**src/rtl/float_accum_sched.sv**
```systemverilog
// float_accum_sched
//   Sequences a single float accumulator. Pops groups of cfg_len elements
//   from an upstream FIFO (the data path bypasses this block and goes
//   straight to the accumulator input), then captures each group sum from
//   the accumulator output LAT cycles after the group's last element into a
//   2-entry valid/ready result queue.
//
//   Ports
//     clk, rst                 clock, asynchronous active-high reset
//     start, cfg_len,
//     cfg_groups               job start pulse and job shape (sampled at start)
//     busy, done               job in progress / one-cycle end-of-job pulse
//     in_level, in_pop         upstream FIFO occupancy and pop strobe
//     acc_run, acc_running,
//     acc_stride_minus_one,
//     acc_delay0, acc_out      accumulator control and result
//     res_data, res_last,
//     res_valid, res_ready     result stream to the consumer
//
//   state  | meaning
//   -------+-------------------------------------------------------------
//   IDLE   | no group in flight; a drain flag keeps busy high while the
//          | final group's capture tag is still in the shift register
//   WAIT   | next group pending until enough input and result credit
//   STREAM | popping one element per cycle of the current group

module float_accum_sched #(
    parameter int LEN_W   = 16,
    parameter int CNT_W   = 16,
    parameter int LVL_W   = 16,
    parameter int DELAY_W = 7,
    parameter int LAT     = 4
) (
    input  logic               clk,
    input  logic               rst,
    input  logic               start,
    input  logic [LEN_W-1:0]   cfg_len,
    input  logic [CNT_W-1:0]   cfg_groups,
    output logic               busy,
    output logic               done,
    input  logic [LVL_W-1:0]   in_level,
    output logic               in_pop,
    output logic               acc_run,
    output logic               acc_running,
    output logic [LEN_W-1:0]   acc_stride_minus_one,
    output logic [DELAY_W-1:0] acc_delay0,
    input  logic [31:0]        acc_out,
    output logic [31:0]        res_data,
    output logic               res_last,
    output logic               res_valid,
    input  logic               res_ready
);

    localparam int CMP_W = (LVL_W > LEN_W) ? LVL_W : LEN_W;
    localparam int OCC_W = $clog2(LAT + 4) + 1;

    typedef enum logic [1:0] {
        S_IDLE,
        S_WAIT,
        S_STREAM
    } state_t;

    state_t state, state_nx;

    logic [LEN_W-1:0] len_q;
    logic [LEN_W-1:0] cnt;
    logic [CNT_W-1:0] groups_q;
    logic [CNT_W-1:0] grp_cnt;
    logic             drain;

    // Capture tags: bit 0 is stage 1, bit LAT-1 is the capture stage.
    logic [LAT-1:0]   tag_v;
    logic [LAT-1:0]   tag_last;

    logic [31:0]      q_data [2];
    logic [1:0]       q_last;
    logic             q_head;
    logic [1:0]       q_count;

    logic             last_elem;
    logic             final_grp;
    logic             push_tag;
    logic             capture;
    logic             cap_last;
    logic             q_pop;
    logic             q_wr;
    logic             eligible;
    logic             start_job;
    logic             zero_job;
    logic [OCC_W-1:0] occ;

    assign last_elem = (state == S_STREAM) && (cnt == len_q - 1'b1);
    assign final_grp = (grp_cnt == groups_q - 1'b1);
    assign push_tag  = last_elem;
    assign capture   = tag_v[LAT-1];
    assign cap_last  = tag_last[LAT-1];

    assign res_valid = (q_count != 2'd0);
    assign res_data  = q_data[q_head];
    assign res_last  = q_last[q_head];
    assign q_pop     = res_valid && res_ready;
    assign q_wr      = q_head ^ q_count[0];

    assign busy                 = (state != S_IDLE) || drain;
    assign acc_running          = busy || (tag_v != '0);
    assign acc_stride_minus_one = len_q - 1'b1;
    assign acc_delay0           = '0;

    // Result slots committed: queued entries plus every tag still in flight,
    // including one pushed this cycle. A pop this cycle gives no credit yet.
    always_comb begin
        occ = OCC_W'(q_count) + OCC_W'(push_tag);
        for (int i = 0; i < LAT; i++) begin
            occ = occ + OCC_W'(tag_v[i]);
        end
    end

    assign eligible = (CMP_W'(in_level) >= CMP_W'(len_q)) && (occ < OCC_W'(2));

    always_comb begin
        state_nx  = state;
        acc_run   = 1'b0;
        in_pop    = 1'b0;
        start_job = 1'b0;
        zero_job  = 1'b0;
        case (state)
            S_IDLE: begin
                if (start && !drain) begin
                    if ((cfg_len == '0) || (cfg_groups == '0)) begin
                        zero_job = 1'b1;
                    end else begin
                        start_job = 1'b1;
                        state_nx  = S_WAIT;
                    end
                end
            end
            S_WAIT: begin
                if (eligible) begin
                    acc_run  = 1'b1;
                    state_nx = S_STREAM;
                end
            end
            S_STREAM: begin
                in_pop = 1'b1;
                if (last_elem) begin
                    if (final_grp) begin
                        state_nx = S_IDLE;
                    end else if (!eligible) begin
                        state_nx = S_WAIT;
                    end
                end
            end
            default: state_nx = S_IDLE;
        endcase
    end

    always_ff @(posedge clk or posedge rst) begin
        if (rst) begin
            state    <= S_IDLE;
            len_q    <= '0;
            groups_q <= '0;
            cnt      <= '0;
            grp_cnt  <= '0;
            drain    <= 1'b0;
            done     <= 1'b0;
            tag_v    <= '0;
            tag_last <= '0;
        end else begin
            state <= state_nx;
            done  <= zero_job || (capture && cap_last);

            if (start_job) begin
                len_q    <= cfg_len;
                groups_q <= cfg_groups;
                grp_cnt  <= '0;
            end else if (push_tag) begin
                grp_cnt <= grp_cnt + 1'b1;
            end

            // Back-to-back groups restart the count from the last-element cycle.
            if (acc_run) begin
                cnt <= '0;
            end else if (in_pop) begin
                cnt <= last_elem ? '0 : cnt + 1'b1;
            end

            if (push_tag && final_grp) begin
                drain <= 1'b1;
            end else if (capture && cap_last) begin
                drain <= 1'b0;
            end

            tag_v    <= (tag_v << 1) | LAT'(push_tag);
            tag_last <= (tag_last << 1) | LAT'(push_tag && final_grp);
        end
    end

    // Credit accounting guarantees a capture never lands on a full queue.
    always_ff @(posedge clk or posedge rst) begin
        if (rst) begin
            for (int i = 0; i < 2; i++) begin
                q_data[i] <= '0;
            end
            q_last  <= '0;
            q_head  <= 1'b0;
            q_count <= '0;
        end else begin
            if (capture) begin
                q_data[q_wr] <= acc_out;
                q_last[q_wr] <= cap_last;
            end
            if (q_pop) begin
                q_head <= ~q_head;
            end
            q_count <= q_count + 2'(capture) - 2'(q_pop);
        end
    end

endmodule

```
**config.mk**
```make
export PLATFORM = ihp-sg13g2
export DESIGN_NAME = float_accum_sched
export DESIGN_NICKNAME = d
export VERILOG_FILES = /design/src/rtl/float_accum_sched.sv
export SDC_FILE = /design/constraint.sdc
export NUM_CORES = 1
export LEC_CHECK = 0
export BUFFER_PORTS_ARGS = -buffer_cell sg13g2_buf_1
export CAP_MARGIN = 15
export CORE_AREA = 20 20 226 229
export CTS_CLUSTER_DIAMETER = 40
export DETAILED_ROUTE_END_ITERATION = 12
export DIE_AREA = 0 0 246 249
export PLACE_DENSITY_LB_ADDON = 0.08
export SLEW_MARGIN = 25
export SYNTH_ARGS = -nofsm -noshare
export SYNTH_HDL_FRONTEND = slang
export SYNTH_SLANG_ARGS = --single-unit
```
**constraint.sdc**
```tcl
create_clock -name clk -period 9.4 [get_ports clk]
set_clock_uncertainty 0.15 [all_clocks]
set_input_delay 0.94 -clock clk [delete_from_list [all_inputs] [get_ports clk]]
set_output_delay 0.94 -clock clk [all_outputs]
set_load 0.01 [all_outputs]
```
==> summary.md, run 1 <==
| Metric | Value |
|---|---|
| Most used cell, CP | `buf_1` |
| Fin crit period | `3.30 ns` |
| Tightest Pin Transition | `0.361 ns` |
| Area contributors post-synth | `dfrbpq_1, mux2_1, o21ai_1, xnor2_1, buf_1` |
| Reg clk slew, reported paths | `0.02 ns` |
| Final Power | `0.00163 W` |
| Fin. max-slew vios | `0` |
| Yosys top cell by area | `dfrbpq_1` |
| Slew margin rel. | `0.856` |
| Startpoint types | `primary input` |
| Placed cells | `946` |
| 1st-iter DRT viols | `245` |
| Period utilization | `0.351` |
| DR WL Metal3 | `15,500 µm` |
| Bufs on Longest Clock Path | `3` |
| Count leader, synth | `dfrbpq_1` |
| Final WL | `31,300 µm` |
| Area share of the largest cell type after synthesis | `0.484` |
| Row count | `54` |
| Vias in the first global route | `7,033` |
| GRT Overall Usage | `0.0684` |
| Yosys warnings | `1` |
| Final worst slack | `6.10 ns` |
| Family with the most delay on the worst path | `simple AND/OR/NAND/NOR gates` |
| Max H-tree Level | `5` |
| RSZ-0062 raised after global routing | `no` |
| WL Metal2 | `15,500 µm` |
| Die area | `0.0613 mm²` |
| Final hold violations | `0` |
| IO Port Bufs | `138` |
| Starting Density | `0.350` |
| # diodes | `0` |
| DRC violations left | `0` |
| Core area | `0.0419 mm²` |
| DP Wirelength | `24,400 µm` |
| Mapped Avg Cell Area | `17.9 µm²` |
| Initial antenna violation count | `0` |
| Routability cong. | `0.588` |
| FF+latch count, synth | `145` |
| Post-synthesis cell count | `820` |
| P&R area growth vs syn | `16.2%` |
| Seq/Total Area, Yosys | `0.484` |
| Power per standard cell area | `95.8 mW/mm²` |
| Final setup fails | `0` |
| Worst-path cell chain | `buf_1 -> xnor2_1 -> nand3_1 -> nor4_1 -> and3_1 -> a221oi_1 -> or4_1 -> inv_1 -> buf_1` |
| Sw frac | `0.164` |
| Critical Path Max Stage Delay | `0.28 ns` |
| Vias per cell | `6.25` |
| Max Cap Viol | `0` |
| Leakage power | `1650 nW` |
| Fin Setup TNS | `0 ns` |
| Pins over their fanout limit | `1` |
| Wire length per cell | `31.0 µm` |
| CTS tree | `done` |
| N_taps | `0` |
| Commonest cells in the netlist | `dfrbpq_1, mux2_1, o21ai_1` |
| Failing checks | `fanout limit` |
| CP arrival | `2.21 ns` |
| Clk sink count | `145` |
| Worst-Skew Late Latency | `0.37 ns` |
| F_max | `0.303 GHz` |
| Reg power frac | `0.505` |
| Final ANT Viol Nets | `0` |
| Clock power frac | `0.452` |
| Largest net degree at the start of global routing | `17` |
| Psw | `0.000268 W` |
| Post-CTS resize count | `0` |
| Slowest cell on the critical path | `or4_1` |
| Result of the run | `finished, violations left` |
| Hold crit path type | `reg2reg` |
| Share of layout cells above drive strength 1 | `0.0614` |
| Num CTS Buffers | `49` |
| Root Buffer | `buf_8` |
| Setup WS pre-CTS | `6.08 ns` |
| GRT overflow | `0` |
| # hold bufs at CTS | `0` |
| Critical path class | `in2out` |
| Core Util, Final | `0.406` |
| Internal power | `0.00136 W` |
| Worst vdd ir | `0.00130 V` |
| Crit path max fanout | `8` |
| CP endpoint kind | `primary output` |
| First-pass GRT wire length | `48,400 µm` |
| Synth Flop Type | `dfrbpq_1` |
| Post-Synthesis Cell Area | `0.0147 mm²` |
| Final net count | `1,081` |
| Crit path buffers/inverters | `3` |
| Worst EP required | `8.31 ns` |
| Num ports | `146` |
| Comb pwr share | `0.043` |
| DR vias | `6,313` |
| Die W | `246 µm` |
| Post-CTS Setup Repair Bufs | `0` |
| Yosys cell types | `35` |
| Drt pass-1 iters | `4` |
| Chip Height | `249 µm` |
| Layout Cells excl Fill | `1,010` |
| Metal4 WL | `223 µm` |
-- kinds of logic after synthesis --
family                 after synthesis  share of synthesized area
AO/OA/AOI/OAI                      106                     0.0717
buffers and inverters              120                     0.0617
other                                1                   0.000495
AND/OR/NAND/NOR                    274                      0.179
XOR/XNOR                            52                     0.0515
multiplexers                       122                      0.151
flip-flops                         145                      0.484
-- state kept, by name, summed over array words and instances, names as in the netlist, 4 cells and up --
register  cells
grp_cnt      16
groups_q     16
len_q        16
q_data       64
cnt          16
tag_v         4
tag_last      4
-- worst paths after layout --
check / from / end / slack [ns] / cells past startpoint
worst min register to register: tag_last[1] / tag_last[2] / 0.04 / 0
min in group asynchronous: rst / q_data[54] / 0.73 / 2
worst min-delay path: tag_last[1] / tag_last[2] / 0.04 / 0
worst max-delay path: in_level[12] / acc_run / 6.10 / 9
max in group asynchronous: rst / q_data[7] / 7.17 / 7
worst max register to register: len_q[0] / cnt[2] / 6.86 / 9
-- layer usage --
layer | track usage | up-vias | part of all wire
Metal5 | 0 | - | 0
Metal3 | 0.120 | 44 | 0.50
Metal2 | 0.158 | 2947 | 0.50
Metal1 | - | 3322 | -
Metal4 | 0 | 0 | 0.0071
-- layout make-up --
| cell class | count | area (µm²) |
|---|---|---|
| Timing Repair Buffer | 192 | 1390 |
| Sequential cell | 145 | 7100 |
| Inverter | 48 | 261 |
| Clock buffer | 49 | 1500 |
| Fill cell | 2609 | 24900 |
| Multi-Input combinational cell | 554 | 6650 |
| Clock inverter | 15 | 81.6 |
| Tie cell | 7 | 50.8 |
-- cell usage in the layout (no fill, tap or decap), types with 18 or more instances in the layout --
cell | synthesis | final
buf_1 | 57 | 192
dfrbpq_1 | 145 | 145
mux2_1 | 122 | 122
o21ai_1 | 65 | 65
inv_1 | 48 | 63
nand2_1 | 47 | 47
nor2_1 | 47 | 47
buf_8 | 1 | 33
xnor2_1 | 32 | 32
nand3_1 | 32 | 32
nor3_1 | 21 | 21
nand4_1 | 20 | 20
xor2_1 | 20 | 20
nor4_1 | 18 | 18
-- power by group through the flow --
stage          clock [W]  sequential, W  combinational [W]
2_1_floorplan          0       0.000834          0.0000421
3_3_place_gp           0       0.000830          0.0000727
3_5_place_dp           0       0.000830          0.0000721
4_1_cts         0.000748       0.000824          0.0000726
5_1_grt         0.000780       0.000824          0.0000782
6_report        0.000738       0.000824          0.0000706
-- stage by stage --
step | area, µm² | hold WS, ns
2_1_floorplan | 14700 | 0.0336
3_3_place_gp | 15500 | 0.0352
3_5_place_dp | 15500 | 0.0372
4_1_cts | 17000 | 0.0338
5_1_grt | 17000 | 0.0239
6_report | 17000 | 0.0356
Note: power is estimated with default switching activity, not from simulation.
==> run 2, diff against run 1 <==
--- a/config.mk
+++ b/config.mk
@@ -5,12 +5,13 @@
 export SDC_FILE = /design/constraint.sdc
 export NUM_CORES = 1
 export LEC_CHECK = 0
+export ABC_AREA = 1
 export BUFFER_PORTS_ARGS = -buffer_cell sg13g2_buf_1
 export CAP_MARGIN = 15
-export CORE_AREA = 20 20 226 229
+export CORE_AREA = 20 20 223 226
 export CTS_CLUSTER_DIAMETER = 40
 export DETAILED_ROUTE_END_ITERATION = 12
-export DIE_AREA = 0 0 246 249
+export DIE_AREA = 0 0 243 246
 export PLACE_DENSITY_LB_ADDON = 0.08
 export SLEW_MARGIN = 25
 export SYNTH_ARGS = -nofsm -noshare
==> constraint.sdc (replaced) <==
create_clock -name clk -period 3.35 [get_ports clk]
set_clock_uncertainty 0.15 [all_clocks]
set_input_delay 0.335 -clock clk [delete_from_list [all_inputs] [get_ports clk]]
set_output_delay 0.335 -clock clk [all_outputs]
set_load 0.01 [all_outputs]
==> run 2 against run 1 <==
Net effect:
- global-route usage is 0.33 points lower
- flip-flop and latch count stayed put
- utilization increased by 3.0 points
- combinational power grew to 16 times the previous value
- synthesized cell count grew 14%
- register-to-register slack lost 6.2 ns
- die area decreased by 2.4%
- the run still ends with fanout limit unresolved
- via count up 3.4%
- first-iteration DRC count shrank 3.7%
==> summary.md, run 2 <==
| Metric | Value |
|---|---|
| Result of the run | `finished, violations left` |
| Failing checks | `fanout limit` |
| Crit path buffers/inverters | `4 (+1)` |
| CP endpoint kind | `primary output` |
| Final net count | `1,288 (+19%)` |
| Max H-tree Level | `5 (unchanged)` |
| Final Power | `0.00589 W (+260%)` |
| Commonest non-fill, non-tap cell in the layout | `buf_1` |
| IO Port Bufs | `138 (unchanged)` |
| Power per standard cell area | `333 mW/mm² (+250%)` |
| Final ANT Viol Nets | `0 (unchanged)` |
| Tightest Pin Transition | `0.414 ns (+0.0531 ns)` |
| Critical path class | `reg2out` |
| Starting Density | `0.351 (+0.00111)` |
| Post-Synthesis Cell Area | `0.0142 mm² (-2.9%)` |
| Area contributors post-synth | `dfrbpq_1, nand2_1, nor2_1, mux2_1, xnor2_1` |
| Vias per cell | `5.36 (-14%)` |
| Slowest cell on the critical path | `dfrbpq_1` |
| Core Util, Final | `0.436 (+0.0296)` |
| Largest register FFs | `64 (unchanged)` |
| Layout fillers | `2,507 (-3.9%)` |
| DR vias | `6,529 (+3.4%)` |
| Worst-path cell chain | `nor2_2 -> nand4_1 -> nor3_2 -> nand4_1 -> buf_2 -> nor2_2 -> nand3_1 -> buf_4 -> nor2_1 -> nand3_1 -> nand3b_1 -> nand2_1 -> nand4_1 -> nand3_1 -> inv_1 -> buf_1` |
| Initial antenna violation count | `0 (unchanged)` |
| CTS tree | `done` |
| Leakage power | `1530 nW (-7.0%)` |
| Share of layout cells above drive strength 1 | `0.0542 (-0.00715)` |
| Mapped Avg Cell Area | `15.2 µm² (-15%)` |
| GRT overflow | `0 (unchanged)` |
| Final setup fails | `0 (unchanged)` |
| # diodes | `0 (unchanged)` |
| Area share of the largest cell type after synthesis | `0.499 (+0.0146)` |
| CP arrival | `2.51 ns (+0.30 ns)` |
| Drt pass-1 iters | `4 (unchanged)` |
| 1st-iter DRT viols | `236 (-3.7%)` |
| DRC violations left | `0 (unchanged)` |
| Synth Flop Type | `dfrbpq_1` |
| Critical Path Max Stage Delay | `0.24 ns (-0.04 ns)` |
| Largest reg by FF count | `q_data` |
| Die area | `0.0598 mm² (-2.4%)` |
| N_taps | `0 (unchanged)` |
| Vias in the first global route | `6,947 (-1.2%)` |
| P&R area growth vs syn | `24.3%` |
| Most frequent cells in the layout | `buf_1, dfrbpq_1, nand2_1, inv_1, nor2_1` |
| Startpoint types | `flip-flop` |
| Crit path max fanout | `6 (-2)` |
| Num CTS Buffers | `49 (unchanged)` |
| Routability cong. | `0.546 (-7.1%)` |
| Seq/Total Area, Yosys | `0.499 (+0.0146)` |
| Reg clk slew, reported paths | `0.03 ns (about the same)` |
| First-pass GRT wire length | `45,400 µm (-6.1%)` |
| Die W | `243 µm (-1.2%)` |
| Family with the most delay on the worst path | `simple AND/OR/NAND/NOR gates` |
| Slew margin rel. | `0.835 (-0.0212)` |
| Worst-Skew Late Latency | `0.37 ns (about the same)` |
| Root Buffer | `buf_8` |
| Commonest cells in the netlist | `dfrbpq_1, nand2_1, inv_1` |
| Largest net degree at the start of global routing | `17 (unchanged)` |
| Layout Cells excl Fill | `1,217 (+20%)` |
| Period utilization | `0.895` |
| Yosys warnings | `1 (unchanged)` |
| Pins over their fanout limit | `1 (unchanged)` |
| Placed cells | `1,098 (+16%)` |
| DP Wirelength | `23,100 µm (-5.3%)` |
| Fin. max-slew vios | `0 (unchanged)` |
| Final WL | `29,500 µm (-5.5%)` |
| Worst EP required | `2.86 ns (-5.45 ns)` |
| Clk sink count | `145 (unchanged)` |
| Row count | `53 (-1.9%)` |
| Post-synthesis cell count | `934 (+14%)` |
| FF+latch count, synth | `145 (unchanged)` |
| Hold crit path type | `in2reg` |
| GRT Overall Usage | `0.0651 (-0.00327)` |
| F_max | `0.333 GHz` |
| Fin crit period | `3.00 ns` |
| Max Cap Viol | `0 (unchanged)` |
| Num ports | `146 (unchanged)` |
| Worst vdd ir | `0.00908 V (+600%)` |
| RSZ-0062 raised after global routing | `no` |
| Chip Height | `246 µm (-1.2%)` |
| Count leader, synth | `dfrbpq_1` |
| Bufs on Longest Clock Path | `3 (unchanged)` |
| Yosys top cell by area | `dfrbpq_1` |
| Core area | `0.0406 mm² (-3.2%)` |
| Wire length per cell | `24.3 µm (-22%)` |
| Final hold violations | `0 (unchanged)` |
| Yosys cell types | `32 (-8.6%)` |
| Fin Setup TNS | `0 ns (unchanged)` |
run 2: cell type report:
cell class | count | area, µm² | share of cell area
Clock buffer | 49 | 1500 | 0.0850
Clock inverter | 15 | 81.6 | 0.00461
Multi-Input combinational cell | 617 | 5920 | 0.334
Timing Repair Buffer | 264 | 2370 | 0.134
Sequential cell | 145 | 7100 | 0.401
Tie cell | 7 | 50.8 | 0.00287
Inverter | 120 | 668 | 0.0377
run 2: worst min-delay path, cell delays in order:
cell	delay [ns]
buf_1	0.07
nand2_1	0.04
o21ai_1	0.04
run 2: routing by layer:
layer | up-vias | global-route usage | wire [µm]
Metal1 | 3683 | - | -
Metal2 | 2803 | 0.154 | 15900
Metal3 | 43 | 0.110 | 13400
Metal4 | 0 | 0.000572 | 210
Metal5 | - | 0 | 0
run 2: stage by stage:
stage	hold slack, ns	area (µm²)	setup WS, ns
final	0.0114	17700	0.350
after global routing	0.000367	17700	0.0397
after CTS	0.000688	17600	0.0791
after detailed placement	0.0359	15300	0.401
after global placement	0.0349	15300	0.480
after floorplan	0.0336	14300	0.184
run 2: power by group:
group	total [W]	switching, W	internal (W)
Sequential	0.00268	0.000115	0.00256
Clock	0.00206	0.000634	0.00143
Combinational	0.00115	0.000713	0.000440
run 2: final timing paths:
path                        startpoint          end  slack [ns]  cells past startpoint
max                           len_q[0]      acc_run        0.35                     16
min                        acc_out[19]   q_data[19]        0.01                      3
max reg2reg                   len_q[0]       cnt[6]        0.62                     18
min reg2reg                tag_last[2]  tag_last[3]        0.04                      0
max in group asynchronous          rst    len_q[13]        2.11                      5
min in group asynchronous          rst         done        0.34                      3
run 2: cells by family after synthesis:
| family | synth area share |
|---|---|
| flip-flops | 0.499 |
| AND/OR/NAND/NOR | 0.216 |
| other | 0.000510 |
| buffers and inverters | 0.0850 |
| XOR/XNOR | 0.0581 |
| multiplexers | 0.0471 |
| AO/OA/AOI/OAI | 0.0943 |
run 2: repair_timing:
item,4_1_cts,5_1_grt
resized for setup,0,0
hold buffers,49,0
setup endpoints to repair,0,1
setup buffers,0,6
endpoints found under the hold margin,59,0
==> run 3, diff against run 2 <==
--- a/config.mk
+++ b/config.mk
@@ -13,6 +13,7 @@
 export DETAILED_ROUTE_END_ITERATION = 12
 export DIE_AREA = 0 0 243 246
 export PLACE_DENSITY_LB_ADDON = 0.08
+export RECOVER_POWER = 100
 export SLEW_MARGIN = 25
 export SYNTH_ARGS = -nofsm -noshare
 export SYNTH_HDL_FRONTEND = slang
==> run 3 against run 2 <==
Net effect:
- the run still ends with fanout limit unresolved
- worst hold slack about the same
- utilization down 0.067 points
- critical path depth did not move
- power decreased by 0.12%
- sequential share of layout area grew 0.062 points
- die area did not move
- largest cell class unchanged
==> summary.md, run 3 (synthesis gave the netlist of run 2 again) <==
| Metric | Value |
|---|---|
| Vias per cell | `5.39 (+0.41%)` |
| Commonest non-fill, non-tap cell in the layout | `buf_1` |
| Die W | `243 µm (unchanged)` |
| Sequential cell area | `0.00710 mm² (unchanged)` |
| Wire length per cell | `24.2 µm (-0.10%)` |
| Post-CTS resize count | `0 (unchanged)` |
| Final setup fails | `0 (unchanged)` |
| Clk sink count | `145 (unchanged)` |
| Pins over their fanout limit | `1 (unchanged)` |
| Share of layout cells above drive strength 1 | `0.0493 (-0.00493)` |
| CP arrival | `2.50 ns (about the same)` |
| Final ANT Viol Nets | `0 (unchanged)` |
| Max H-tree Level | `5 (unchanged)` |
| F_max | `0.335 GHz (+0.51%)` |
| Power per standard cell area | `333 mW/mm² (about the same)` |
| Vias in the first global route | `6,947 (unchanged)` |
| Largest reg by FF count | `q_data` |
| Comb pwr share | `0.195 (about the same)` |
| Root Buffer | `buf_8` |
| # diodes | `0 (unchanged)` |
| Critical path class | `reg2out` |
| Final WL | `29,500 µm (-0.10%)` |
| Startpoint types | `flip-flop` |
| Core Util, Final | `0.435 (-0.000671)` |
| Critical Path Max Stage Delay | `0.24 ns (about the same)` |
| Die area | `0.0598 mm² (unchanged)` |
| Most frequent cells in the layout | `buf_1, nand2_1, dfrbpq_1, inv_1, nor2_1` |
| Clock power frac | `0.351 (about the same)` |
| Num CTS Buffers | `49 (unchanged)` |
| Largest net degree at the start of global routing | `17 (unchanged)` |
| Hold Worst Slack | `0.0114 ns (-0.0000654 ns)` |
| Initial antenna violation count | `0 (unchanged)` |
| Drt pass-1 iters | `4 (unchanged)` |
| Multi-input gate area | `0.00590 mm² (-0.37%)` |
| Slew margin rel. | `0.835 (about the same)` |
| Psw | `0.00146 W (-0.35%)` |
| Worst vdd ir | `0.00908 V (about the same)` |
| Slowest cell on the critical path | `dfrbpq_1` |
| Sw frac | `0.248 (-0.000584)` |
| 1st-iter DRT viols | `278 (+18%)` |
| Layout fillers | `2,510 (+0.12%)` |
| Family with the most delay on the worst path | `simple AND/OR/NAND/NOR gates` |
| Worst-path cell chain | `nor2_2 -> nand4_1 -> nor3_2 -> nand4_1 -> buf_2 -> nor2_2 -> nand3_1 -> buf_4 -> nor2_1 -> nand3_1 -> nand3b_1 -> nand2_1 -> nand4_1 -> nand3_1 -> inv_1 -> buf_1` |
| First-pass GRT wire length | `45,400 µm (unchanged)` |
| Hold crit path type | `in2reg` |
| N_taps | `0 (unchanged)` |
| Period utilization | `0.891 (-0.00450)` |
| CTS tree | `done` |
| Internal power | `0.00443 W (about the same)` |
| Max Cap Viol | `0 (unchanged)` |
| Fin Setup TNS | `0 ns (unchanged)` |
| Tightest Pin Transition | `0.413 ns (-0.000425 ns)` |
| Chip Height | `246 µm (unchanged)` |
| Row count | `53 (unchanged)` |
| R2R Path End | `cnt[6]` |
| Bufs on Longest Clock Path | `3 (unchanged)` |
| Reg power frac | `0.454 (about the same)` |
| Crit path from | `len_q[0]` |
| Crit path buffers/inverters | `4 (unchanged)` |
| Fin. max-slew vios | `0 (unchanged)` |
| Fin crit period | `2.98 ns (-0.0151 ns)` |
| Final net count | `1,288 (unchanged)` |
| RSZ-0062 raised after global routing | `no` |
| GRT Overall Usage | `0.0651 (unchanged)` |
| Largest register FFs | `64 (unchanged)` |
| Routability cong. | `0.546 (unchanged)` |
| Worst-Skew Late Latency | `0.37 ns (about the same)` |
| DP Wirelength | `23,100 µm (unchanged)` |
| Worst setup path end | `acc_run` |
| Worst EP required | `2.86 ns (about the same)` |
| Core area | `0.0406 mm² (unchanged)` |
| Reg clk slew, reported paths | `0.03 ns (about the same)` |
| Result of the run | `finished, violations left` |
| GRT overflow | `0 (unchanged)` |
| Starting Density | `0.351 (unchanged)` |
| Worst reg2reg startpoint | `len_q[0]` |
| CP endpoint kind | `primary output` |
| DRC violations left | `0 (unchanged)` |
| Crit path max fanout | `6 (unchanged)` |
| Final hold violations | `0 (unchanged)` |
| Leakage power | `1530 nW (about the same)` |
| P&R area growth vs syn | `24.1%` |
| DR vias | `6,556 (+0.41%)` |
| FF-to-FF path depth | `18 (unchanged)` |
| IO Port Bufs | `138 (unchanged)` |
| Failing checks | `fanout limit` |
| Reg-to-reg slack, setup | `0.55 ns (-0.07 ns)` |
| CP Depth | `16 (unchanged)` |
| Num ports | `146 (unchanged)` |
[run 3: final cells by class]
type                       instances  area share
clock inverter                    15     0.00462
sequential                       145       0.402
tie                                7     0.00288
clock buffer                      49      0.0851
inverter                         120      0.0375
timing repair buffer             264       0.134
multi-input combinational        617       0.334
[run 3: timing repair]
action | CTS | global route
setup endpoints to repair | 0 | 1
hold buffers | 49 | 0
setup buffers | 0 | 6
endpoints found under the hold margin | 59 | 0
[run 3: worst min path at each step]
stage	startpoint	endpoint	slack [ns]	depth (start not counted)
after global routing	cfg_groups[6]	groups_q[6]	0.0004	3
final	acc_out[19]	q_data[19]	0.01	3
after CTS	cfg_groups[6]	groups_q[6]	0.0007	3
after global placement	tag_last[1]	tag_last[2]	0.03	0
after floorplan	tag_last[0]	tag_last[1]	0.03	0
after detailed placement	tag_last[0]	tag_last[1]	0.04	0
[run 3: worst min-delay path, stage by stage]
cell and delay [ns]:
buf_1 0.07, nand2_1 0.04, o21ai_1 0.04
[run 3: power by group through the flow]
stage | clock network [W] | logic [W] | registers [W]
4_1_cts | 0.00209 | 0.00118 | 0.00268
3_3_place_gp | 0 | 0.00114 | 0.00270
2_1_floorplan | 0 | 0.000845 | 0.00267
3_5_place_dp | 0 | 0.00114 | 0.00270
6_report | 0.00206 | 0.00115 | 0.00267
5_1_grt | 0.00218 | 0.00131 | 0.00270
[run 3: per-stage QoR]
step	std cells	power [W]	worst slack, ns	cell area, µm²
after floorplan	940	0.00352	0.184	14300
after global placement	1098	0.00384	0.480	15300
after detailed placement	1098	0.00384	0.401	15300
after CTS	1211	0.00595	0.0791	17600
after global routing	1217	0.00619	0.0480	17700
final	1217	0.00589	0.366	17700
[run 3: per-layer routing]
metal,vias up,part of all wire,wire length [µm],GRT usage
Metal5,-,0.00027,8,0
Metal4,2,0.0063,186,0.000572
Metal3,41,0.46,13500,0.110
Metal2,2831,0.54,15800,0.154
Metal1,3682,-,-,-
